`src/rtl/axis_pack_pkg.sv`:
```
// Shared types and helpers for the AXI4-Stream channel packer and its output stage.
package axis_pack_pkg;

  typedef enum logic [1:0] {
    IDLE  = 2'd0,
    ARMED = 2'd1,
    DRAIN = 2'd2
  } pack_state_e;

  localparam int unsigned FRAME_CNT_W = 16;

  function automatic int unsigned lane(input int unsigned k, input int unsigned ch_w);
    return k * ch_w;
  endfunction

endpackage

```
`src/rtl/axis_out_reg.sv`:
```
// Single-entry AXI4-Stream output register: holds data/last stable until the beat is accepted.
module axis_out_reg #(
  parameter int unsigned W = 32
) (
  input  logic         clk,
  input  logic         rst_n,
  input  logic         load_i,
  input  logic [W-1:0] data_i,
  input  logic         last_i,
  input  logic         tready_i,
  output logic         tvalid_o,
  output logic [W-1:0] tdata_o,
  output logic         tlast_o,
  output logic         free_o
);

  logic         valid_q, valid_d;
  logic [W-1:0] data_q, data_d;
  logic         last_q, last_d;

  always_comb begin
    valid_d = valid_q;
    data_d  = data_q;
    last_d  = last_q;
    if (load_i) begin
      valid_d = 1'b1;
      data_d  = data_i;
      last_d  = last_i;
    end else if (valid_q && tready_i) begin
      valid_d = 1'b0;
      last_d  = 1'b0;
    end else begin
      valid_d = valid_q;
    end
  end

  always_ff @(posedge clk) begin
    if (!rst_n) begin
      valid_q <= 1'b0;
      data_q  <= {W{1'b0}};
      last_q  <= 1'b0;
    end else begin
      valid_q <= valid_d;
      data_q  <= data_d;
      last_q  <= last_d;
    end
  end

  // A new load is legal in the same cycle the held beat is accepted.
  assign free_o   = ~valid_q | tready_i;
  assign tvalid_o = valid_q;
  assign tdata_o  = data_q;
  assign tlast_o  = last_q;

endmodule

```
`src/rtl/axis_channel_packer.sv`:
```
// Packs one sample from every enabled channel into a wide AXI4-Stream beat with framed tlast.
// Optional build macro PACKER_CHMASK_EN adds a per-channel enable mask sampled on start.
module axis_channel_packer
  import axis_pack_pkg::*;
#(
  parameter int unsigned NUM_CH    = 8,
  parameter int unsigned CH_W      = 32,
  parameter int unsigned FRAME_LEN = 256
) (
  input  logic                     clk,
  input  logic                     rst_n,
  input  logic                     start,
  input  logic                     stop,
  input  logic [NUM_CH*CH_W-1:0]   ch_data,
  input  logic [NUM_CH-1:0]        ch_valid,
`ifdef PACKER_CHMASK_EN
  input  logic [NUM_CH-1:0]        ch_mask,
`endif
  output logic [NUM_CH-1:0]        ch_ack,
  output logic [NUM_CH*CH_W-1:0]   m_axis_tdata,
  output logic                     m_axis_tvalid,
  input  logic                     m_axis_tready,
  output logic                     m_axis_tlast,
  output logic                     busy,
  output logic [FRAME_CNT_W-1:0]   frame_cnt
);

  localparam int unsigned BEAT_W = $clog2(FRAME_LEN) + 1;
  localparam int unsigned DATA_W = NUM_CH * CH_W;
  localparam logic [BEAT_W-1:0] LAST_BEAT = BEAT_W'(FRAME_LEN - 1);

  pack_state_e             state_q, state_d;
  logic                    stop_req_q, stop_req_d;
  logic [BEAT_W-1:0]       beat_q, beat_d;
  logic [FRAME_CNT_W-1:0]  frame_q, frame_d;
  logic [NUM_CH-1:0]       ack_q, ack_d;
  logic [NUM_CH-1:0]       en_mask;
  logic [DATA_W-1:0]       cap_data;
  logic                    out_tvalid, out_tlast, out_free;
  logic                    all_valid, stop_now, accept, capture, drain_now;

`ifdef PACKER_CHMASK_EN
  logic [NUM_CH-1:0] mask_q, mask_d;

  always_comb begin
    mask_d = mask_q;
    if (state_q == IDLE && start) begin
      mask_d = (ch_mask == {NUM_CH{1'b0}}) ? {NUM_CH{1'b1}} : ch_mask;
    end else begin
      mask_d = mask_q;
    end
  end

  always_ff @(posedge clk) begin
    if (!rst_n) mask_q <= {NUM_CH{1'b1}};
    else        mask_q <= mask_d;
  end

  assign en_mask = mask_q;
`else
  assign en_mask = {NUM_CH{1'b1}};
`endif

  always_comb begin
    cap_data = {DATA_W{1'b0}};
    for (int unsigned k = 0; k < NUM_CH; k++) begin
      cap_data[lane(k, CH_W) +: CH_W] = en_mask[k] ? ch_data[lane(k, CH_W) +: CH_W] : {CH_W{1'b0}};
    end
  end

  // A pending tlast beat under a stop request blocks further captures; a stop with nothing in flight drains at once.
  assign all_valid = &(ch_valid | ~en_mask);
  assign stop_now  = stop | stop_req_q;
  assign accept    = out_tvalid & m_axis_tready;
  assign drain_now = stop & (beat_q == {BEAT_W{1'b0}}) & ~out_tvalid;
  assign capture   = (state_q == ARMED) & all_valid & out_free
                   & ~(stop_now & out_tvalid & out_tlast) & ~drain_now;

  always_comb begin
    state_d    = state_q;
    stop_req_d = stop_req_q;
    beat_d     = beat_q;
    frame_d    = frame_q;
    ack_d      = {NUM_CH{1'b0}};
    case (state_q)
      IDLE: begin
        if (start) begin
          state_d    = ARMED;
          stop_req_d = stop;
        end else begin
          state_d = IDLE;
        end
      end
      ARMED: begin
        stop_req_d = stop_req_q | stop;
        if (stop_now && accept && out_tlast) state_d = DRAIN;
        else if (drain_now)                  state_d = DRAIN;
        else                                 state_d = ARMED;
      end
      DRAIN: begin
        if (!out_tvalid) begin
          state_d    = IDLE;
          stop_req_d = 1'b0;
        end else begin
          state_d = DRAIN;
        end
      end
      default: begin
        state_d    = IDLE;
        stop_req_d = 1'b0;
      end
    endcase
    if (capture) begin
      ack_d  = en_mask;
      beat_d = (beat_q == LAST_BEAT) ? {BEAT_W{1'b0}} : beat_q + BEAT_W'(1);
    end else begin
      beat_d = beat_q;
    end
    if (accept && out_tlast) frame_d = frame_q + FRAME_CNT_W'(1);
    else                     frame_d = frame_q;
  end

  always_ff @(posedge clk) begin
    if (!rst_n) begin
      state_q    <= IDLE;
      stop_req_q <= 1'b0;
      beat_q     <= {BEAT_W{1'b0}};
      frame_q    <= {FRAME_CNT_W{1'b0}};
      ack_q      <= {NUM_CH{1'b0}};
    end else begin
      state_q    <= state_d;
      stop_req_q <= stop_req_d;
      beat_q     <= beat_d;
      frame_q    <= frame_d;
      ack_q      <= ack_d;
    end
  end

  axis_out_reg #(.W(DATA_W)) u_out (
    .clk      (clk),
    .rst_n    (rst_n),
    .load_i   (capture),
    .data_i   (cap_data),
    .last_i   (beat_q == LAST_BEAT),
    .tready_i (m_axis_tready),
    .tvalid_o (out_tvalid),
    .tdata_o  (m_axis_tdata),
    .tlast_o  (out_tlast),
    .free_o   (out_free)
  );

  assign m_axis_tvalid = out_tvalid;
  assign m_axis_tlast  = out_tlast;
  assign ch_ack        = ack_q;
  assign frame_cnt     = frame_q;
  assign busy          = (state_q != IDLE) | out_tvalid;

endmodule

```
`config.mk`:
```
export PLATFORM = ihp-sg13g2
export DESIGN_NAME = axis_channel_packer
export DESIGN_NICKNAME = d
export VERILOG_FILES = /design/src/rtl/axis_pack_pkg.sv /design/src/rtl/axis_out_reg.sv /design/src/rtl/axis_channel_packer.sv
export SDC_FILE = /design/constraint.sdc
export NUM_CORES = 1
export LEC_CHECK = 0
export ABC_AREA = 1
export BUFFER_PORTS_ARGS = -buffer_cell sg13g2_buf_4
export CORE_AREA = 18 18 282 232
export CTS_CLUSTER_SIZE = 7
export DETAILED_ROUTE_END_ITERATION = 8
export DIE_AREA = 0 0 300 250
export GPL_TIMING_DRIVEN = 0
export MAX_ROUTING_LAYER = Metal4
export PLACE_DENSITY_LB_ADDON = 0.1
export SLEW_MARGIN = 20
export SYNTH_ARGS = -nofsm -noshare
export SYNTH_HDL_FRONTEND = slang
export SYNTH_SLANG_ARGS = --single-unit
```
`constraint.sdc`:
```
create_clock -name clk -period 3.1 [get_ports clk]
set_input_delay 0.155 -clock clk [delete_from_list [all_inputs] [get_ports clk]]
set_output_delay 0.155 -clock clk [all_outputs]
set_load 0.01 [all_outputs]
```
Yosys cells after proc, flatten, opt, wreduce, memory -nomap -nowiden
Index checks and enable logic that the tools add are counted.

word-level totals
  logic and storage cells = 53
  bits of input ports = 269
  register bits = 294
  output and inout port bits = 283

cells by class
  reduce and logical (&&, ||, !) cells = 10
  add/sub/neg operators = 2
  multiplexer cells = 13
  bitwise logic cells = 15
  equality and inequality tests = 5

operator list
  kind                                                             number
  16-bit by 1-bit adder with 16-bit output, second input constant  1
  9-bit by 1-bit adder with 9-bit output, second input constant    1
  1-bit AND                                                        9
  9-bit by 8-bit == test with 1-bit output, second input constant  1
  9-bit logical NOT                                                1
  9-bit two-way mux                                                1
  8-bit two-way mux                                                1
  8-bit AND reduction                                              1
  1-bit two-way mux                                                6
  2-bit two-way mux                                                3
  2-bit case mux with 3 select lines                               1
  1-bit logical AND                                                4
  2-bit != test, second input constant                             2
  2-bit nonzero test                                               2
  1-bit inverter                                                   3
  1-bit bitwise OR                                                 3
  1-bit case mux with 3 select lines                               1
  2-bit by 1-bit == test with 1-bit output, second input constant  1
  2-bit == test, second input constant                             1
  2-bit logical NOT                                                1
  2-bit AND reduction                                              1

Depth between registers and ports, before layout
Gate-level depths: netlist of run 1.

  word-level depth = 7
  depth in mapped cells = 13
  depth with buffers taken out = 12

By module
Synthesis of run 1 repeated with hierarchy kept, for this count alone.

second synthesis, totals
  cell total of the unflattened synthesis = 1304
  area, all modules = 26054.7 um2

by module, submodules not included
  module               area an instance (um2)  cells an instance  seq. area each (um2)  instances
  axis_out_reg         23374.9                 1122               12639.1               1
  axis_channel_packer  2679.8                  182                1420.7                1

Worst setup path after synthesis of run 1
No wires, ideal clock.

  kind = reg2reg
  start point = register u_out.valid_q, in the netlist u_out.tvalid_o
  end point = register frame_q[15], in the netlist frame_cnt[15]
  stages on the path, launching flop included = 10
  setup slack = 1.688 ns
  setup time = 0.120 ns
  clock period less this slack = 1.412 ns
  path buffers = 0
  required time = 2.980 ns
  data arrival time = 1.292 ns
  cell sequence = dfrbpq_1 > nand3_1 > nor2_2 > nand4_1 > nor3_2 > nand4_1 > nor3_2 > nand2_2 > nand2b_2 > nor2b_2

between the ends
  longest elaborated chain between the ends = 2

RTL lines
  item                      RTL line                    source
  start: declaration        axis_out_reg.sv:17          logic valid_q, valid_d;
  start signal: assignment  axis_out_reg.sv:43          valid_q <= valid_d;
  1-bit AND                 axis_channel_packer.sv:74   assign accept = out_tvalid & m_axis_tready;
  1-bit logical AND         axis_channel_packer.sv:119  if (accept && out_tlast) frame_d = frame_q + FRAME_CNT_W'(1);
  end signal: assignment    axis_channel_packer.sv:128  frame_q <= {FRAME_CNT_W{1'b0}};
  end signal: assignment    axis_channel_packer.sv:134  frame_q <= frame_d;
  end: declaration          axis_channel_packer.sv:35   logic [FRAME_CNT_W-1:0] frame_q, frame_d;

Every way passes these cells.
A chain may end at the register's enable or synchronous reset.

Worst setup path in the final report of run 1
  start point = register state_q[0]
  end point = register u_out.data_q[175], in the netlist u_out.tdata_o[175]

between the ends
  longest elaborated chain between the ends = 5

RTL lines
  item                                      RTL line                    source
  start: declaration                        axis_channel_packer.sv:32   pack_state_e state_q, state_d;
  start signal: assignment                  axis_channel_packer.sv:131  state_q <= state_d;
  2-bit by 1-bit == test with 1-bit output  axis_channel_packer.sv:76   assign capture = (state_q == ARMED) & all_valid & out_free
  1-bit AND (2 in a row)                    axis_channel_packer.sv:76
  1-bit AND (2 in a row)                    axis_channel_packer.sv:77   & ~(stop_now & out_tvalid & out_tlast) & ~drain_now;
  end signal: assignment                    axis_out_reg.sv:40          data_q <= {W{1'b0}};
  end signal: assignment                    axis_out_reg.sv:44          data_q <= data_d;
  end: declaration                          axis_out_reg.sv:18          logic [W-1:0] data_q, data_d;

Every way passes these cells.

==> out/results.txt, run 1 <==
Post-CTS Setup Inserts = 0
final instance area = 39,300 sq um
Port Buf Inserts = 550
critical path class = flip-flop to flip-flop
RePlAce Congestion = 0.761
Syn Area/Cell = 17.1 sq um
TritonCTS Buffers = 50
Metal4 WL = 2050 um
top_reg_cell synth = dfrbpq_1
Max Clock Freq = 0.421 GHz
DIE AREA = 75,000 sq um
top cells by instance count after synthesis = dfrbpq_1, inv_1, a21oi_1, o21ai_1, buf_1
WP data required = 3.29 ns
Bufs on Longest Clock Path = 3
WL Metal2 = 39,000 um
Clk Latency, worst-skew pair = 0.32 ns
overall routing resource usage = 16.7%
max-fanout violation count = 0
Well Taps = 0
Tcrit/Tclk final = 76.5%
vias = 12,775
sequential area share after synthesis = 63.8%
Post-Syn Area = 22,000 sq um
Slew Limit Fails = 0
fin util = 70.4%
skew final = 0.0105 ns
Startpoint Class = flip-flop
top-count cell post-synth = dfrbpq_1
H-Tree Depth = 3
TritonRoute pass-1 iters = 4
Initial DRC Count = 740
vias per std cell = 5.06
delay-heaviest family, CP = buffers and inverters
# clock sinks = 287
share of cells above drive strength 1 = 25.9%
Leak = 1420 nW
Final nets = 2,790
Crit. End Element = flip-flop
largest net degree at the start of global routing = 9
# rows = 56
Yosys top cell area share = 63.8%
routed wl Metal3 = 30,300 um
first-pass GRT wire length = 103,000 um
final setup vio count = 0
Distinct cells, synth = 22
Initial Utilization = 39.5%
area of the core = 55,800 sq um
Antenna Diode Count = 0
Arr. time, crit path = 2.56 ns
warning count from the yosys run = 1
total wire length = 71,400 um
Placed Area = 32,700 sq um
global route total overflow = 0
area leader, netlist = dfrbpq_1
RSZ-0062 raised after global routing = false
Final Hold Vio Count = 0
post-synthesis instance total = 1,291
vias in the first global route = 13,477
measured slew at the worst slew-check pin = 0.262 ns
DRT antenna net count = 0
Fill cells = 2,523
type of the most critical hold path = primary input to flip-flop
Largest stage delay, worst path = 0.25 ns
Synth area leaders = dfrbpq_1, a21oi_1, o21ai_1
# DRC = 0
Post-CTS Resized = 0
Die W = 300 um
Tmin final = 2.37 ns
CP cell instances = inv_1, nor2_1, nand3_1, nor4_1, nand2_1, buf_2, buf_1, inv_1, buf_2, buf_1, buf_2, buf_1, buf_2, buf_1, a21oi_1
root buf cell = buf_8
FF+latch area = 14,100 sq um
#FFs+latches synth = 287
HPWL Detailed = 54,300 um
WP buf/inv = 10
headroom to the max-slew limit = 89.6%
critical path's slowest cell = buf_1
multi-input logic area = 5670 sq um
CTS tree = done
status = finished, final reports clean
initial antenna violation count = 0
Peak VDD IR = 11.6 mV
hold buffers post-CTS = 250
Die Span Y = 250 um
Clock Pin Slew Worst Setup and Hold Paths = 0.03 ns
Routed WL per cell = 28.3 um
setup TNS = 0 ns
power per cell area = 235 nW/um^2
area added between synthesis and finish = 78.2%
CP max FO = 8
io pins = 552
maxcap violations = 0
==> layer usage <==
layer   share of wire, %  track usage [%]
Metal2                55             30.9
Metal3                42             18.4
Metal4               2.9            0.276
Metal5                 0                -
==> where the power goes <==
group | total [mW] | switching [mW] | internal, mW
combinational | 0.560 | 0.201 | 0.358
sequential | 5.02 | 0.00203 | 5.02
clock | 3.64 | 1.19 | 2.45
==> logic make-up after synthesis <==
kind of cell | count (synthesis) | synth area share [%]
AOI/OAI and AO/OA | 531 | 21.9
buffers and inverters | 375 | 10.4
DFF | 287 | 63.8
and+or+nand+nor | 96 | 3.80
xor gates and xnor gates | 1 | 0.0659
other | 1 | 0.0329
==> cells in the final DEF, fill, tap and decap left out <==
master	Yosys	routed
nor2b_1	6	6
dlygate4sd3_1	0	253
nor2_1	29	29
nor3_1	19	19
and2_1	3	3
buf_2	41	41
buf_8	0	9
o21ai_1	263	263
nor4_1	3	3
nand2_1	15	15
nor2_2	2	2
nand3_1	8	8
nor2b_2	1	1
inv_1	277	277
buf_4	0	550
nor3_2	2	2
a22oi_1	1	1
tiehi	1	287
nand2_2	1	1
dfrbpq_1	287	287
nand4_1	6	6
nand2b_2	1	1
buf_16	0	48
xnor2_1	1	1
buf_1	57	146
a21oi_1	267	267
==> final cells by class <==
class	count	area share [%]
Sequential cell	287	35.8
Clock buffer	57	6.09
Inverter	277	3.84
Multi-Input combinational cell	628	14.4
Timing Repair Buffer	892	32.5
Tie cell	287	5.31
Buffer	98	2.00
==> stage by stage <==
step                cells  hold slack (ns)  power [mW]  setup slack [ns]
CTS                  2523         0.000413        9.24             0.696
floorplan            1577            0.254        5.17              1.69
global route         2526          0.00625        9.43             0.494
detailed placement   2216            0.284        5.39             0.710
finish               2526           0.0292        9.22             0.727
global placement     2127            0.278        5.38              1.35
==> state kept, by name, summed over array words and instances (netlist names) <==
register        count
frame_cnt          16
u_out.tdata_o     256
u_out.tvalid_o      1
state_q             2
stop_req_q          1
beat_q              9
u_out.tlast_o       1
ch_ack              1
==> path summary, 6_finish.rpt <==
path | slack [ns] | end | depth (start not counted) | start
setup / recovery | 0.73 | u_out.tdata_o[175] | 15 | state_q[0]
hold / removal | 0.03 | u_out.tdata_o[92] | 3 | ch_data[92]
setup reg to reg | 0.73 | u_out.tdata_o[175] | 15 | state_q[0]
hold reg to reg | 0.29 | beat_q[8] | 2 | beat_q[8]
==> worst register-to-register path: cells and delay by family (launching register included) <==
kind                   cells  stage delay [ns]
AO/OA/AOI/OAI              1             0.13
flip-flops                 1             0.19
buffers and inverters     10             1.43
AND/OR/NAND/NOR            4             0.49
No activity file was read; power rests on OpenSTA's default activity.
==> run 2: changes to the inputs <==
==> constraint.sdc (replaced) <==
create_clock -name clk -period 1.91 [get_ports clk]
set_input_delay 0.0955 -clock clk [delete_from_list [all_inputs] [get_ports clk]]
set_output_delay 0.0955 -clock clk [all_outputs]
set_load 0.01 [all_outputs]
==> run 2 against run 1 <==
First-iteration DRC count is 0.27% higher. Sequential share of layout area is 0.33 points lower. Fmax is 34% higher. Flip-flop and latch count stayed put. Non-clock buffer count is 6 higher. Hold slack hardly changed. Combinational power is 64% higher. Critical path depth stayed put. Clock skew is 0.0018 ns higher. Clock-buffer cell count stayed put.
==> out/results.txt, run 2 (synthesis results as in run 1) <==
HPWL Detailed = 54,300 um (unchanged)
Net Sw Power = 2.27 mW (+63%)
first-pass GRT wire length = 104,000 um (+0.97%)
DP Cell Count = 2,216 (unchanged)
CP max FO = 8 (unchanged)
fin util = 71.0% (+0.66 points)
maxcap violations = 0 (unchanged)
Die W = 300 um (unchanged)
io pins = 552 (unchanged)
Placed Area = 32,700 sq um (unchanged)
Tmin final = 1.77 ns (-0.604 ns)
Final nets = 2,796 (+0.22%)
Non-Filler Instances = 2,532 (+0.24%)
# rows = 56 (unchanged)
skew final = 0.0123 ns (+0.00176 ns)
vias per std cell = 5.07 (+0.33%)
Leak = 1410 nW (-0.37%)
GR peak layer = Metal2
Clk pwr share = 39.4% (about the same)
vias in the first global route = 13,536 (+0.44%)
Antenna Diode Count = 0 (unchanged)
Largest stage delay, worst path = 0.19 ns (-0.06 ns)
P_int = 12.7 mW (+62%)
share of cells above drive strength 1 = 27.8% (+1.9 points)
Well Taps = 0 (unchanged)
hold path cells = 3 (unchanged)
Startpoint Class = flip-flop
critical path's slowest cell = dfrbpq_1
H-Tree Depth = 3 (unchanged)
Crit. End Element = flip-flop
status = finished, final reports clean
initial antenna violation count = 0 (unchanged)
most frequent cells in the layout = buf_4, tiehi, dfrbpq_1
TritonCTS Buffers = 50 (unchanged)
headroom to the max-slew limit = 90.1% (+0.57 points)
Initial Utilization = 39.5% (unchanged)
overall routing resource usage = 16.9% (+0.21 points)
Sequential Power Share = 54.4% (about the same)
Bufs on Longest Clock Path = 3 (unchanged)
PnR Total Power = 15.0 mW (+62%)
Port Buf Inserts = 550 (unchanged)
switching share of power = 15.1% (+0.052 points)
Initial DRC Count = 742 (+0.27%)
max reg flops = 256 (unchanged)
Max Clock Freq = 0.565 GHz (+34%)
Metal2 Resource Use GR = 31.4% (+0.50 points)
Routed WL per cell = 28.4 um (+0.54%)
commonest non-fill, non-tap cell in the layout = buf_4
Fill cells = 2,476 (-1.9%)
Die Span Y = 250 um (unchanged)
critical path class = flip-flop to flip-flop
# clock sinks = 287 (unchanged)
Slew Limit Fails = 0 (unchanged)
Peak VDD IR = 19.1 mV (+64%)
Final Hold Vio Count = 0 (unchanged)
global route total overflow = 0 (unchanged)
DRT antenna net count = 0 (unchanged)
power per cell area = 378 nW/um^2 (+61%)
type of the most critical hold path = primary input to flip-flop
RSZ-0062 raised after global routing = false
# DRC = 0 (unchanged)
R2R cell count = 15 (unchanged)
Place WS = -0.480 ns (-1.19 ns)
WP data required = 2.10 ns (-1.19 ns)
area added between synthesis and finish = 79.9%
RePlAce Congestion = 0.761 (unchanged)
TritonRoute pass-1 iters = 4 (unchanged)
measured slew at the worst slew-check pin = 0.247 ns (-0.0144 ns)
final setup vio count = 0 (unchanged)
Clock Pin Slew Worst Setup and Hold Paths = 0.03 ns (about the same)
Comb power frac = 6.1% (about the same)
Metal4 Use GR = 0.443% (+0.17 points)
root buf cell = buf_8
Top cell by count, worst path = buf_2
CP cell instances = inv_1, nor2_2, nand3_1, nor4_2, nand2_1, buf_2, buf_4, inv_1, buf_2, buf_8, buf_2, buf_8, buf_2, buf_2, a21oi_1
multi-input logic area = 5700 sq um (+0.45%)
setup TNS = 0 ns (unchanged)
DIE AREA = 75,000 sq um (unchanged)
CTS tree = done
vias = 12,847 (+0.56%)
Metal3 GRT Util = 18.4% (about the same)
Tcrit/Tclk final = 92.6% (+16 points)
hold_ws = 0.0289 ns (-0.000348 ns)
largest net degree at the start of global routing = 9 (unchanged)
FF+latch area = 14,100 sq um (about the same)
Arr. time, crit path = 1.96 ns (-0.60 ns)
setup ws final = 0.141 ns (-0.586 ns)
area of the core = 55,800 sq um (unchanged)
total wire length = 71,900 um (+0.77%)
max-fanout violation count = 0 (unchanged)
Clk Latency, worst-skew pair = 0.32 ns (about the same)
final instance area = 39,600 sq um (+0.94%)
[run 2: cell count changes in the layout (fill, tap and decap cells not counted), sizes merged]
cell	before	now
dlygate4sd3	253	259
[run 2: path summary, 6_finish.rpt]
check | start | end | slack (ns)
worst max-delay path | state_q[0] | u_out.tdata_o[16] | 0.14
worst min-delay path | rst_n | frame_cnt[0] | 0.03
worst max register to register | state_q[0] | u_out.tdata_o[16] | 0.14
worst min register to register | beat_q[8] | beat_q[8] | 0.29
[run 2: routing by layer]
layer	wire [um]	share of wire, %
Metal4	2290	3.2
Metal3	30300	42
Metal5	0	0
Metal2	39300	55
[run 2: layout make-up]
cell class | count | share of cell area, %
buffer | 98 | 2.00
clock buffer | 57 | 6.03
inverter | 277 | 3.81
multi-input combinational | 628 | 14.4
sequential | 287 | 35.5
tie | 287 | 5.26
timing repair buffer | 898 | 33.0
[run 2: power by group through the flow]
stage                     Sequential (mW)  Clock (mW)  Combinational (mW)
after detailed placement             8.22           0               0.529
after global placement               8.22           0               0.504
final                                8.16        5.91               0.919
after floorplan                      8.22           0               0.168
after global routing                 8.15        6.18               0.986
after CTS                            8.15        5.97               0.891
[run 2: timing repair]
item	CTS	global route
setup buffers	0	0
resized for setup	37	39
hold endpoints to repair	259	0
hold buffers	259	0
pin swaps	0	2
gates cloned	0	0
endpoints found under the setup margin	251	232
[run 2: worst max-delay path, delay by kind of cell, from the launching register on]
kind / cells / cell delay [ns]
buffers and inverters: 10 / 0.92
AND/OR/NAND/NOR: 4 / 0.43
flip-flops: 1 / 0.19
AO/OA/AOI/OAI: 1 / 0.10
